`src/rtl/ex_wb_pkg.sv`:
```
// ex_wb_pkg: shared defaults and entry layout for the EX->WB pipeline stage.
//   EX_WB_DATA_W / EX_WB_RD_W : default result / destination-index widths
//   ex_wb_entry_t             : {reg_write, data, rd} packed entry (12 bits at defaults)
package ex_wb_pkg;
  localparam int unsigned EX_WB_DATA_W = 8;
  localparam int unsigned EX_WB_RD_W   = 3;

  typedef struct packed {
    logic                    reg_write;
    logic [EX_WB_DATA_W-1:0] data;
    logic [EX_WB_RD_W-1:0]   rd;
  } ex_wb_entry_t;

  localparam int unsigned EX_WB_ENTRY_W = $bits(ex_wb_entry_t);
endpackage

```
`src/rtl/ex_wb_skid_buf.sv`:
```
// ex_wb_skid_buf: generic 2-entry (head + skid) buffer with valid/ready and flush.
//   clk_i, rst_ni          : clock, async active-low reset
//   flush_i                : drop both entries on the next edge, discard input
//   in_valid_i/in_ready_o  : upstream handshake; in_ready_o is a pure register output
//   in_entry_i             : packed entry to store
//   out_valid_o/out_ready_i: downstream handshake on the head entry
//   out_entry_o            : head entry
module ex_wb_skid_buf
  import ex_wb_pkg::*;
#(
  parameter int unsigned ENTRY_W = EX_WB_ENTRY_W
) (
  input  logic               clk_i,
  input  logic               rst_ni,
  input  logic               flush_i,
  input  logic               in_valid_i,
  output logic               in_ready_o,
  input  logic [ENTRY_W-1:0] in_entry_i,
  output logic               out_valid_o,
  input  logic               out_ready_i,
  output logic [ENTRY_W-1:0] out_entry_o
);
  logic               head_vld_q, head_vld_d;
  logic               skid_vld_q, skid_vld_d;
  logic [ENTRY_W-1:0] head_q, head_d;
  logic [ENTRY_W-1:0] skid_q, skid_d;
  logic               accept, pop;

  // Ready depends only on skid occupancy, so there is no comb path from out_ready_i.
  assign in_ready_o  = ~skid_vld_q;
  assign accept      = in_valid_i & ~skid_vld_q;
  assign pop         = head_vld_q & out_ready_i;
  assign out_valid_o = head_vld_q;
  assign out_entry_o = head_q;

  always_comb begin
    head_vld_d = head_vld_q;
    skid_vld_d = skid_vld_q;
    head_d     = head_q;
    skid_d     = skid_q;
    if (flush_i) begin
      // Flush beats accept; a same-cycle pop is still taken by the consumer.
      head_vld_d = 1'b0;
      skid_vld_d = 1'b0;
    end else if (pop && skid_vld_q) begin
      // Skid full means in_ready was low, so nothing is accepted here.
      head_d     = skid_q;
      skid_vld_d = 1'b0;
    end else if (pop) begin
      head_vld_d = accept;
      if (accept) head_d = in_entry_i;
    end else if (accept) begin
      if (!head_vld_q) begin
        head_vld_d = 1'b1;
        head_d     = in_entry_i;
      end else begin
        skid_vld_d = 1'b1;
        skid_d     = in_entry_i;
      end
    end
  end

  always_ff @(posedge clk_i or negedge rst_ni) begin
    if (!rst_ni) begin
      head_vld_q <= 1'b0;
      skid_vld_q <= 1'b0;
      head_q     <= '0;
      skid_q     <= '0;
    end else begin
      head_vld_q <= head_vld_d;
      skid_vld_q <= skid_vld_d;
      head_q     <= head_d;
      skid_q     <= skid_d;
    end
  end
endmodule

```
`src/rtl/ex_wb_pipe_stage.sv`:
```
// ex_wb_pipe_stage: EX->WB pipeline register with skid buffering, flush,
// r0 masking, forwarding compare and a saturating backpressure counter.
//   clk_i, reset_ni          : clock, async active-low reset
//   flush_i                  : synchronous kill of all held entries
//   in_valid_i/in_ready_o    : EX handshake; in_reg_write_i/in_data_i/in_rd_i payload
//   out_valid_o/out_ready_i  : WB handshake; out_reg_write_o/out_data_o/out_rd_o head
//   rs1_i, rs2_i             : decode source indices
//   fwd1_hit_o, fwd2_hit_o   : head result bypassable to rs1/rs2; fwd_data_o = head data
//   stall_cnt_o              : saturating count of out_valid && !out_ready cycles
module ex_wb_pipe_stage
  import ex_wb_pkg::*;
#(
  parameter int unsigned DATA_W      = EX_WB_DATA_W,
  parameter int unsigned RD_W        = EX_WB_RD_W,
  parameter bit          R0_ZERO     = 1'b1,
  parameter int unsigned STALL_CNT_W = 16
) (
  input  logic                   clk_i,
  input  logic                   reset_ni,
  input  logic                   flush_i,
  input  logic                   in_valid_i,
  output logic                   in_ready_o,
  input  logic                   in_reg_write_i,
  input  logic [DATA_W-1:0]      in_data_i,
  input  logic [RD_W-1:0]        in_rd_i,
  output logic                   out_valid_o,
  input  logic                   out_ready_i,
  output logic                   out_reg_write_o,
  output logic [DATA_W-1:0]      out_data_o,
  output logic [RD_W-1:0]        out_rd_o,
  input  logic [RD_W-1:0]        rs1_i,
  input  logic [RD_W-1:0]        rs2_i,
  output logic                   fwd1_hit_o,
  output logic                   fwd2_hit_o,
  output logic [DATA_W-1:0]      fwd_data_o,
  output logic [STALL_CNT_W-1:0] stall_cnt_o
);
  localparam int unsigned ENTRY_W = 1 + DATA_W + RD_W;
  localparam logic [STALL_CNT_W-1:0] CNT_MAX = '1;

  logic [ENTRY_W-1:0]     head_entry;
  logic                   head_rw;
  logic                   rd_is_r0;
  logic [STALL_CNT_W-1:0] stall_cnt_q, stall_cnt_d;

  ex_wb_skid_buf #(.ENTRY_W(ENTRY_W)) u_skid (
    .clk_i       (clk_i),
    .rst_ni      (reset_ni),
    .flush_i     (flush_i),
    .in_valid_i  (in_valid_i),
    .in_ready_o  (in_ready_o),
    .in_entry_i  ({in_reg_write_i, in_data_i, in_rd_i}),
    .out_valid_o (out_valid_o),
    .out_ready_i (out_ready_i),
    .out_entry_o (head_entry)
  );

  assign {head_rw, out_data_o, out_rd_o} = head_entry;

  assign rd_is_r0        = R0_ZERO && (out_rd_o == '0);
  // Gating with out_valid keeps a stale head from ever looking like a write.
  assign out_reg_write_o = out_valid_o & head_rw & ~rd_is_r0;

  // out_reg_write already excludes rd==0, so rsN==0 can never hit under R0_ZERO.
  assign fwd1_hit_o = out_reg_write_o && (out_rd_o == rs1_i);
  assign fwd2_hit_o = out_reg_write_o && (out_rd_o == rs2_i);
  assign fwd_data_o = out_data_o;

  // Counts whatever the head shows this cycle; flush neither clears nor masks it.
  always_comb begin
    stall_cnt_d = stall_cnt_q;
    if (out_valid_o && !out_ready_i && (stall_cnt_q != CNT_MAX))
      stall_cnt_d = stall_cnt_q + 1'b1;
  end

  always_ff @(posedge clk_i or negedge reset_ni) begin
    if (!reset_ni) stall_cnt_q <= '0;
    else           stall_cnt_q <= stall_cnt_d;
  end

  assign stall_cnt_o = stall_cnt_q;
endmodule

```
`config.mk`:
```
export PLATFORM = ihp-sg13g2
export DESIGN_NAME = ex_wb_pipe_stage
export DESIGN_NICKNAME = d
export VERILOG_FILES = /design/src/rtl/ex_wb_pkg.sv /design/src/rtl/ex_wb_skid_buf.sv /design/src/rtl/ex_wb_pipe_stage.sv
export SDC_FILE = /design/constraint.sdc
export NUM_CORES = 1
export LEC_CHECK = 0
export ABC_AREA = 1
export BUFFER_PORTS_ARGS = -buffer_cell sg13g2_buf_4
export CAP_MARGIN = 0
export CELL_PAD_IN_SITES_DETAIL_PLACEMENT = 1
export CELL_PAD_IN_SITES_GLOBAL_PLACEMENT = 1
export CORE_MARGIN = 25
export CORE_UTILIZATION = 37
export CTS_CLUSTER_SIZE = 5
export DETAILED_ROUTE_END_ITERATION = 10
export GPL_TIMING_DRIVEN = 0
export HOLD_SLACK_MARGIN = 0.02
export PLACE_DENSITY = 0.83
export SLEW_MARGIN = 20
export SYNTH_ARGS = -nofsm -noshare
export SYNTH_HDL_FRONTEND = slang
export SYNTH_SLANG_ARGS = --single-unit
```
`constraint.sdc`:
```
create_clock -name clk_i -period 1.7 [get_ports clk_i]
set_input_delay 0.085 -clock clk_i [delete_from_list [all_inputs] [get_ports clk_i]]
set_output_delay 0.085 -clock clk_i [all_outputs]
set_load 0.03 [all_outputs]
```
==> impl_metrics.json, run 1 <==
{
  "p_int_w": 0.002018,
  "power_frac_seq_pct": 59.5,
  "dr_wl_metal4_um": 128,
  "final_hold_viol_count": 0,
  "gp_congestion": 0.4980,
  "max-clock-path-buffers": 2,
  "place_hpwl_um": 7603,
  "synth_top_area_share_pct": 51.43,
  "start_util_pct": 37.98,
  "core_mm2": 0.01053,
  "cts_buffers": 9,
  "slew_viol_final": 0,
  "crit_arrival_ns": 1.83,
  "worst_setup_path_start_kind": "flop",
  "clock_latency_ns": 0.23,
  "setup_viol": 2,
  "row_count": 27,
  "io_pins": 63,
  "critPathMaxFanout": 8,
  "grt_pass1_vias": 2231,
  "dieArea_mm2": 0.02371,
  "hp-class": "input port to flop",
  "tap_cells": 0,
  "setup_tns_ns": -0.02310,
  "period_minus_slack_ns": 1.723,
  "max_stage_delay_ns": 0.21,
  "powerDensity_mw_per_mm2": 471.7,
  "slowest_stage": "dfrbpq_2",
  "synth.largest_area_cell": "dfrbpq_1",
  "worst_pin_slew_ns": 0.4126,
  "drt_iter0_markers": 110,
  "synth_seq_cells": 42,
  "slew_headroom_pct": 83.54,
  "outcome": "complete, but fails checks",
  "syn_inst": 271,
  "viasPerCell": 5.248,
  "violations": "setup timing",
  "clk_pin_slew_ns": 0.04,
  "yosysWarnings": 1,
  "drv_fanout": 0,
  "hold_slack_ns": 0.03152,
  "cpLargestDelayFamily": "simple AND/OR/NAND/NOR gates",
  "fmaxAchievable_mhz": 580.5,
  "final_util_pct": 53.51,
  "power_switching_w": 0.0006401,
  "final_layout_size_suffix_gt1_share_pct": 25.06,
  "mappedNetlistArea_mm2": 0.004001,
  "p_clk_share_pct": 17.0,
  "skew_ns": 0.003386,
  "grt_start_max_net_pins": 9,
  "top_layer": "Metal4",
  "vias": 2115,
  "finalCritPeriodShare_pct": 101.3,
  "synth_area_leaders": "dfrbpq_1 51%, a21oi_1 7.9%, nor2_1 6.3%",
  "route.final.wire_length_um": 10480,
  "ff_latch_area_mm2": 0.002065,
  "required_ns": 1.81,
  "rsz0062_at_grt": "yes",
  "htreeDepth": 3,
  "maxCapViolCount": 0,
  "synthesis.nets": 294,
  "first_pass_iters": 4,
  "die_w_um": 154.0,
  "multi_input_area_mm2": 0.001553,
  "critical_path_class": "flop to flop",
  "nets": 421,
  "ant_nets": 0,
  "ys_seq_area_share_pct": 51.43,
  "clockRootBuffer": "buf_4",
  "place.port_buffers": 62,
  "nFillCells": 736,
  "critical_path_buf_inv_count": 6,
  "endpoint_kind": "flop",
  "combPwrFrac_pct": 23.6,
  "grt_pass1_wl_um": 15620,
  "overflow": 0,
  "clock_sinks": 42,
  "cts_tree": "done",
  "wl_metal2_um": 6071,
  "p_sw_share_pct": 24.08,
  "placed_area_mm2": 0.005024,
  "crit_chain": "inv_2 > nor3_2 > nand4_1 > buf_2 > nor3_2 > nand3_1 > buf_2 > nor3_2 > nand3_1 > buf_2 > buf_8 > buf_16 > nand3_1 > nand2_1",
  "stdcell_area_mm2": 0.005636,
  "metal3WireLength_um": 4279,
  "syn_avg_cell_area_um2": 14.76,
  "synth_cell_types": 19,
  "grt.total_usage_pct": 6.028,
  "worst_slack_ns": -0.02271,
  "antenna_found_initial": 0,
  "peakVddDrop_uv": 4391,
  "die_y_um": 154.0,
  "antenna_cells": 0,
  "drc": 0,
  "layout-area-overhead-vs-synth_pct": 40.86,
  "leakage_nw": 303.5,
  "detail_route.wl_per_cell_um": 26.00
}
## power by group through the flow
stage | Sequential (W) | Combinational [W] | Clock [W]
floorplan | 0.00163 | 0.000277 | 0
detailed placement | 0.00161 | 0.000570 | 0
global placement | 0.00160 | 0.000539 | 0
global route | 0.00159 | 0.000691 | 0.000516
CTS | 0.00159 | 0.000591 | 0.000468
finish | 0.00158 | 0.000627 | 0.000451
## what timing repair did
item / in CTS / in global routing
cloned: 0 / 0
setup buffers: 20 / 14
pin swaps: 6 / 14
gates resized for setup: 4 / 10
hold buffers: 5 / 4
endpoints found under the setup margin: 16 / 21
hold endpoints to repair: 5 / 4
## routing by layer
layer	up-vias	track usage, %
Metal4	0	0.1922
Metal1	1143	-
Metal2	960	15.66
Metal3	12	9.053
Metal5	-	0
## cells by family (layout without fill, tap and decap cells)
kind of cell | after synthesis | count (layout) | share of synthesized area, %
AOI/OAI and AO/OA | 45 | 45 | 10.20
buffers and inverters | 59 | 191 | 9.841
DFF | 42 | 42 | 51.43
xor gates and xnor gates | 13 | 13 | 4.717
and+or+nand+nor | 112 | 112 | 23.81
## state kept, by name (all words and copies together), names as in the netlist
register,count
stall_cnt_o,16
u_skid.out_entry_o,12
u_skid.out_valid_o,1
u_skid.skid_q,12
u_skid.skid_vld_q,1
## path summary, 6_finish.rpt
path	start	end	slack, ns	depth (start not counted)
max in group asynchronous	reset_ni	u_skid.out_entry_o[11]$_DFFE_PN0P_	1.23	3
hold / removal	in_rd_i[1]	u_skid.skid_q[1]$_DFFE_PN0P_	0.03	3
setup / recovery	stall_cnt_o[2]$_DFFE_PN0P_	stall_cnt_o[3]$_DFFE_PN0P_	-0.02	14
setup reg to reg	stall_cnt_o[2]$_DFFE_PN0P_	stall_cnt_o[3]$_DFFE_PN0P_	-0.02	14
hold reg to reg	u_skid.skid_q[6]$_DFFE_PN0P_	u_skid.skid_q[6]$_DFFE_PN0P_	0.30	2
min in group asynchronous	reset_ni	stall_cnt_o[11]$_DFFE_PN0P_	0.30	2
## worst register-to-register path, stage delays in order, from the launching register on
cell and delay (ns):
dfrbpq_2 0.21, inv_2 0.04, nor3_2 0.12, nand4_1 0.11, buf_2 0.12, nor3_2 0.10, nand3_1 0.11, buf_2 0.10
nor3_2 0.11, nand3_1 0.17, buf_2 0.14, buf_8 0.08, buf_16 0.07, nand3_1 0.05, nand2_1 0.07
## cell usage in the layout, fill, tap and decap left out
cell,netlist,routed
a21oi_1,35,35
dfrbpq_2,0,4
inv_2,0,2
nor4_1,2,2
nor2_1,35,35
buf_1,28,68
buf_4,0,71
o21ai_1,10,10
dfrbpq_1,42,38
xor2_1,9,9
nor2b_1,7,7
dlygate4sd3_1,0,9
nand2_2,12,13
xnor2_1,4,4
inv_1,29,33
nor3_2,3,3
nand3_1,21,21
buf_2,1,4
buf_16,0,1
nand2_1,27,26
nor3_1,2,2
nand4_1,1,1
nand2b_1,2,2
buf_8,1,3
## through the flow
| step | total power [W] | cells | setup WS (ns) |
|---|---|---|---|
| 2_1_floorplan | 0.001903 | 271 | -0.09071 |
| 3_3_place_gp | 0.002141 | 333 | -0.3264 |
| 3_5_place_dp | 0.002178 | 349 | -0.6669 |
| 4_1_cts | 0.002647 | 390 | 0.003507 |
| 5_1_grt | 0.002796 | 403 | -0.1199 |
| 6_report | 0.002658 | 403 | -0.02271 |
## synthesized netlist by cell type
cell / n
o21ai_1: 10
nor3_2: 3
nor4_1: 2
nor2_1: 35
nor2b_1: 7
nand3_1: 21
nand2b_1: 2
nand2_1: 27
nand4_1: 1
dfrbpq_1: 42
buf_8: 1
xor2_1: 9
xnor2_1: 4
nand2_2: 12
buf_1: 28
nor3_1: 2
a21oi_1: 35
buf_2: 1
inv_1: 29
## area by class of cell
type,count,area share [%]
clock inverter,6,0.5795
inverter,29,2.865
multi-input combinational,170,27.56
buffer,30,4.443
timing repair buffer,116,25.47
sequential,42,36.64
clock buffer,10,2.447
(Power assumes the default switching activity.)
==> run 2, diff against run 1 <==
Settings changed: GPL_TIMING_DRIVEN 0 to 1, SLEW_MARGIN 20 to unset.
==> impl_metrics.json, run 2 (synthesized netlist as in run 1, its figures left out) <==
{
  "final_hold_viol_count": 0,
  "r2r_slack_ns": 0.13,
  "max-clock-path-buffers": 2,
  "setup_viol": 0,
  "clockRootBuffer": "buf_4",
  "critPathMaxFanout": 5,
  "finalCritPeriodShare_pct": 92.50,
  "antenna_cells": 0,
  "gp_congestion": 0.5008,
  "final_util_pct": 49.66,
  "clock_sinks": 42,
  "grt.total_usage_pct": 5.241,
  "grt_start_max_net_pins": 9,
  "fmaxAchievable_mhz": 636.0,
  "drt_iter0_markers": 85,
  "die_y_um": 154.0,
  "final_layout_size_suffix_gt1_share_pct": 26.11,
  "maxCapViolCount": 0,
  "leakage_nw": 330.0,
  "skew_ns": 0.007472,
  "slowest_stage": "dfrbpq_2",
  "tap_cells": 0,
  "hold_depth": 3,
  "peakVddDrop_uv": 8449,
  "core_mm2": 0.01053,
  "grt_pass1_wl_um": 13860,
  "start_util_pct": 37.98,
  "worst_pin_slew_ns": 0.2450,
  "route.final.wire_length_um": 8824,
  "place_hpwl_um": 7109,
  "first_pass_iters": 4,
  "min_to": "u_skid.skid_q[6]$_DFFE_PN0P_",
  "worstReg2RegStart": "stall_cnt_o[0]$_DFFE_PN0P_",
  "overflow": 0,
  "detail_route.wl_per_cell_um": 24.51,
  "r2r_cells": 11,
  "die_w_um": 154.0,
  "cts_buffers": 9,
  "min-delay-start": "in_data_i[3]",
  "slew_headroom_pct": 90.23,
  "endpoint_kind": "flop",
  "largest_reg_flops": 16,
  "mostFrequentLayoutCells": "72 x buf_4, 38 x dfrbpq_1, 35 x inv_1, 35 x nor2_1, 35 x a21oi_1",
  "viasPerCell": 5.242,
  "vias": 1887,
  "layout_commonest_cell": "buf_4",
  "antenna_found_initial": 0,
  "slew_viol_final": 0,
  "htreeDepth": 3,
  "crit_arrival_ns": 1.69,
  "stdcell_count": 360,
  "clock_latency_ns": 0.23,
  "layout-area-overhead-vs-synth_pct": 30.75,
  "critical_path_class": "flop to flop",
  "worst_setup_path_start_kind": "flop",
  "drc": 0,
  "place_inst": 331,
  "dieArea_mm2": 0.02371,
  "r2r-end": "stall_cnt_o[10]$_DFFE_PN0P_",
  "powerDensity_mw_per_mm2": 491.0,
  "io_pins": 63,
  "row_count": 27,
  "max_stage_delay_ns": 0.22,
  "required_ns": 1.82,
  "cts_tree": "done",
  "crit_chain": "nand2_2 > nor3_2 > nand4_1 > nor3_2 > nand3_1 > nor3_2 > nand3_1 > buf_2 > buf_1 > nand3_1 > nand2_1",
  "clk_pin_slew_ns": 0.05,
  "stdcell_area_mm2": 0.005231,
  "nets": 379,
  "hp-class": "input port to flop",
  "period_minus_slack_ns": 1.572,
  "ant_nets": 0,
  "drv_fanout": 0,
  "outcome": "complete, no violations",
  "grt_pass1_vias": 2081,
  "placed_area_mm2": 0.004899,
  "place.port_buffers": 62
}
[run 2: changes by cell type in the layout (fill, tap and decap cells not counted), moves of 2 or more]
cell,previous run,this run
buf_1,68,31
buf_2,4,2
buf_8,3,1
dlygate4sd3_1,9,7
inv_1,33,35
inv_2,2,0
[run 2: routing by layer]
metal   part of all wire, %  GRT usage (%)  routed length, um  vias to the layer above
Metal5                    0              0                  0                        -
Metal4                 0.53              0                 47                        0
Metal3                   42          7.830               3685                       10
Metal2                   58          13.84               5090                      826
Metal1                    -              -                  -                     1051
[run 2: metrics by stage]
step | power [W] | hold slack [ns] | setup slack [ns] | TNS (ns)
floorplan | 0.001903 | 0.1377 | -0.09071 | -0.9622
global placement | 0.002115 | 0.2196 | 0.1617 | 0
detailed placement | 0.002145 | 0.2232 | 0.07104 | 0
CTS | 0.002586 | 0.02054 | 0.03908 | 0
global route | 0.002690 | 0.02366 | -0.0005558 | -0.0005558
finish | 0.002568 | 0.03404 | 0.1276 | 0
[run 2: cell type report]
class / instances / area, um2
fillers: 734 / 5302
flip-flops and latches: 42 / 2065
multi-input cells: 170 / 1550
repair buffers: 104 / 1295
inverters: 29 / 157.9
clock buffers: 9 / 130.6
clock inverters: 6 / 32.66
[run 2: power breakdown]
group          total (W)  internal [W]  switching (W)
Clock           0.000439      0.000205       0.000234
Combinational   0.000539      0.000241       0.000298
Sequential       0.00159       0.00152      0.0000699
Total            0.00257       0.00197       0.000601
[run 2: repair_timing]
item                                    in CTS  in global routing
endpoints found under the setup margin       0                  9
hold endpoints to repair                     1                  8
setup buffers                                0                  7
resized for setup                            0                  2
hold buffers                                 1                  6
[run 2: how the worst max path moves through the flow]
stage | startpoint | to | slack, ns
finish | stall_cnt_o[0]$_DFFE_PN0P_ | stall_cnt_o[10]$_DFFE_PN0P_ | 0.13
global route | stall_cnt_o[1]$_DFFE_PN0P_ | stall_cnt_o[6]$_DFFE_PN0P_ | -0.0006
CTS | stall_cnt_o[0]$_DFFE_PN0P_ | stall_cnt_o[1]$_DFFE_PN0P_ | 0.04
detailed placement | stall_cnt_o[0]$_DFFE_PN0P_ | stall_cnt_o[6]$_DFFE_PN0P_ | 0.07
global placement | stall_cnt_o[0]$_DFFE_PN0P_ | stall_cnt_o[6]$_DFFE_PN0P_ | 0.16
floorplan | stall_cnt_o[0]$_DFFE_PN0P_ | stall_cnt_o[4]$_DFFE_PN0P_ | -0.09
[run 2: worst max-delay path: cells and delay by family, from the launching register on]
| kind | cells | cell delay (ns) |
|---|---|---|
| buf+inv | 2 | 0.22 |
| flops | 1 | 0.22 |
| simple gates | 9 | 1.01 |
==> run 3, diff against run 2 <==
Settings changed: CORE_MARGIN 25 to 20.
==> impl_metrics.json, run 3 (synthesized netlist as in run 1, its figures left out) <==
{
  "largest_reg_flops": 16,
  "htreeDepth": 3,
  "layout_commonest_cell": "buf_4",
  "hold_slack_ns": 0.02796,
  "slew_viol_final": 0,
  "outcome": "complete, no violations",
  "final_hold_viol_count": 0,
  "ant_nets": 0,
  "nFillCells": 710,
  "hp-class": "input port to flop",
  "endpoint_kind": "flop",
  "layout-area-overhead-vs-synth_pct": 30.43,
  "critical_path_buf_inv_count": 2,
  "critPathMaxFanout": 8,
  "worst_setup_path_start_kind": "flop",
  "slew_headroom_pct": 85.54,
  "r2r-end": "stall_cnt_o[7]$_DFFE_PN0P_",
  "cts_tree": "done",
  "leakage_nw": 310.5,
  "first_pass_iters": 4,
  "r2r_slack_ns": 0.15,
  "max_stage_delay_ns": 0.22,
  "required_ns": 1.82,
  "period_minus_slack_ns": 1.549,
  "drc": 0,
  "route.final.wire_length_um": 8445,
  "skew_ns": 0.004163,
  "antenna_cells": 0,
  "cts_buffers": 9,
  "setup_viol": 0,
  "maxCapViolCount": 0,
  "core_mm2": 0.01019,
  "slowest_stage": "dfrbpq_2",
  "crit_chain": "nand2_2 > nor3_2 > nand4_1 > nor3_2 > nand3_1 > nor3_2 > nand3_1 > buf_2 > buf_2 > nand3_1 > nand2_1",
  "clock_sinks": 42,
  "die_w_um": 144.0,
  "worst_pin_slew_ns": 0.3626,
  "worstReg2RegStart": "stall_cnt_o[1]$_DFFE_PN0P_",
  "pre_cts_ws_ns": 0.05194,
  "place.port_buffers": 62,
  "final_layout_size_suffix_gt1_share_pct": 25.98,
  "place_hpwl_um": 6711,
  "drv_fanout": 0,
  "tap_cells": 0,
  "worst_slack_ns": 0.1507,
  "viasPerCell": 5.240,
  "final_util_pct": 51.21,
  "crit_arrival_ns": 1.67,
  "dieArea_mm2": 0.02073,
  "overflow": 0,
  "grt_pass1_wl_um": 12940,
  "grt.total_usage_pct": 5.715,
  "drt_iter0_markers": 70,
  "min_to": "u_skid.skid_q[7]$_DFFE_PN0P_",
  "finalCritPeriodShare_pct": 91.13,
  "hold_depth": 3,
  "min-delay-start": "in_data_i[4]",
  "die_y_um": 144.0,
  "clockRootBuffer": "buf_4",
  "peakVddDrop_uv": 5089,
  "setup_tns_ns": 0,
  "r2r_cells": 11,
  "max-clock-path-buffers": 2,
  "stdcell_area_mm2": 0.005218,
  "gp_congestion": 0.5080,
  "antenna_found_initial": 0,
  "clock_latency_ns": 0.24,
  "grt_start_max_net_pins": 9,
  "clk_pin_slew_ns": 0.05,
  "fmaxAchievable_mhz": 645.5,
  "nets": 377,
  "start_util_pct": 39.26,
  "grt_pass1_vias": 2044,
  "critical_path_class": "flop to flop",
  "row_count": 26,
  "placed_area_mm2": 0.004868,
  "powerDensity_mw_per_mm2": 491.9,
  "detail_route.wl_per_cell_um": 23.59,
  "io_pins": 63,
  "vias": 1876,
  "mostFrequentLayoutCells": "72 x buf_4, 38 x dfrbpq_1, 35 x inv_1, 35 x nor2_1, 35 x a21oi_1",
  "cpLargestDelayFamily": "simple AND/OR/NAND/NOR gates"
}
[run 3: how the worst max path moves through the flow]
stage,slack [ns],cells after the start,start,end
after floorplan,-0.09,11,stall_cnt_o[0]$_DFFE_PN0P_,stall_cnt_o[4]$_DFFE_PN0P_
after global placement,0.18,11,stall_cnt_o[0]$_DFFE_PN0P_,stall_cnt_o[9]$_DFFE_PN0P_
after detailed placement,0.05,11,stall_cnt_o[0]$_DFFE_PN0P_,stall_cnt_o[7]$_DFFE_PN0P_
after CTS,0.04,11,stall_cnt_o[0]$_DFFE_PN0P_,stall_cnt_o[7]$_DFFE_PN0P_
after global routing,-0.004,11,stall_cnt_o[0]$_DFFE_PN0P_,stall_cnt_o[7]$_DFFE_PN0P_
final,0.15,11,stall_cnt_o[1]$_DFFE_PN0P_,stall_cnt_o[7]$_DFFE_PN0P_
[run 3: where the power goes]
part	internal, W	switching, W
Combinational	0.000241	0.000286
Sequential	0.00152	0.0000731
Clock	0.000205	0.000240
[run 3: routing by layer]
layer / GRT usage [%] / share of wire, % / wire [um] / vias to the layer above
Metal5: 0 / 0 / 0 / -
Metal4: 0 / 0 / 0 / 0
Metal3: 8.820 / 42 / 3530 / 0
Metal2: 14.72 / 58 / 4915 / 826
Metal1: - / - / - / 1050
[run 3: stage by stage]
step,power (W),instances
floorplan,0.001903,271
global placement,0.002115,329
detailed placement,0.002133,329
CTS,0.002584,346
global route,0.002688,358
finish,0.002567,358
[run 3: area by class of cell]
cell class | instances | area [um2] | area share, %
inverter | 29 | 157.9 | 3.025
timing repair buffer | 102 | 1283 | 24.58
clock buffer | 9 | 130.6 | 2.503
multi-input combinational | 170 | 1550 | 29.69
sequential | 42 | 2065 | 39.57
clock inverter | 6 | 32.66 | 0.6259
[run 3: what timing repair did]
| item | 4_1_cts | 5_1_grt |
|---|---|---|
| resized for setup | 0 | 2 |
| setup buffers | 0 | 5 |
| endpoints found under the hold margin | 2 | 8 |
| setup endpoints to repair | 0 | 8 |
| hold buffers | 2 | 7 |
[run 3: worst register-to-register path: cells and delay by family, from the launching register on]
kind	cells	stage delay (ns)
buffers and inverters	2	0.22
DFF	1	0.22
and+or+nand+nor	9	0.99
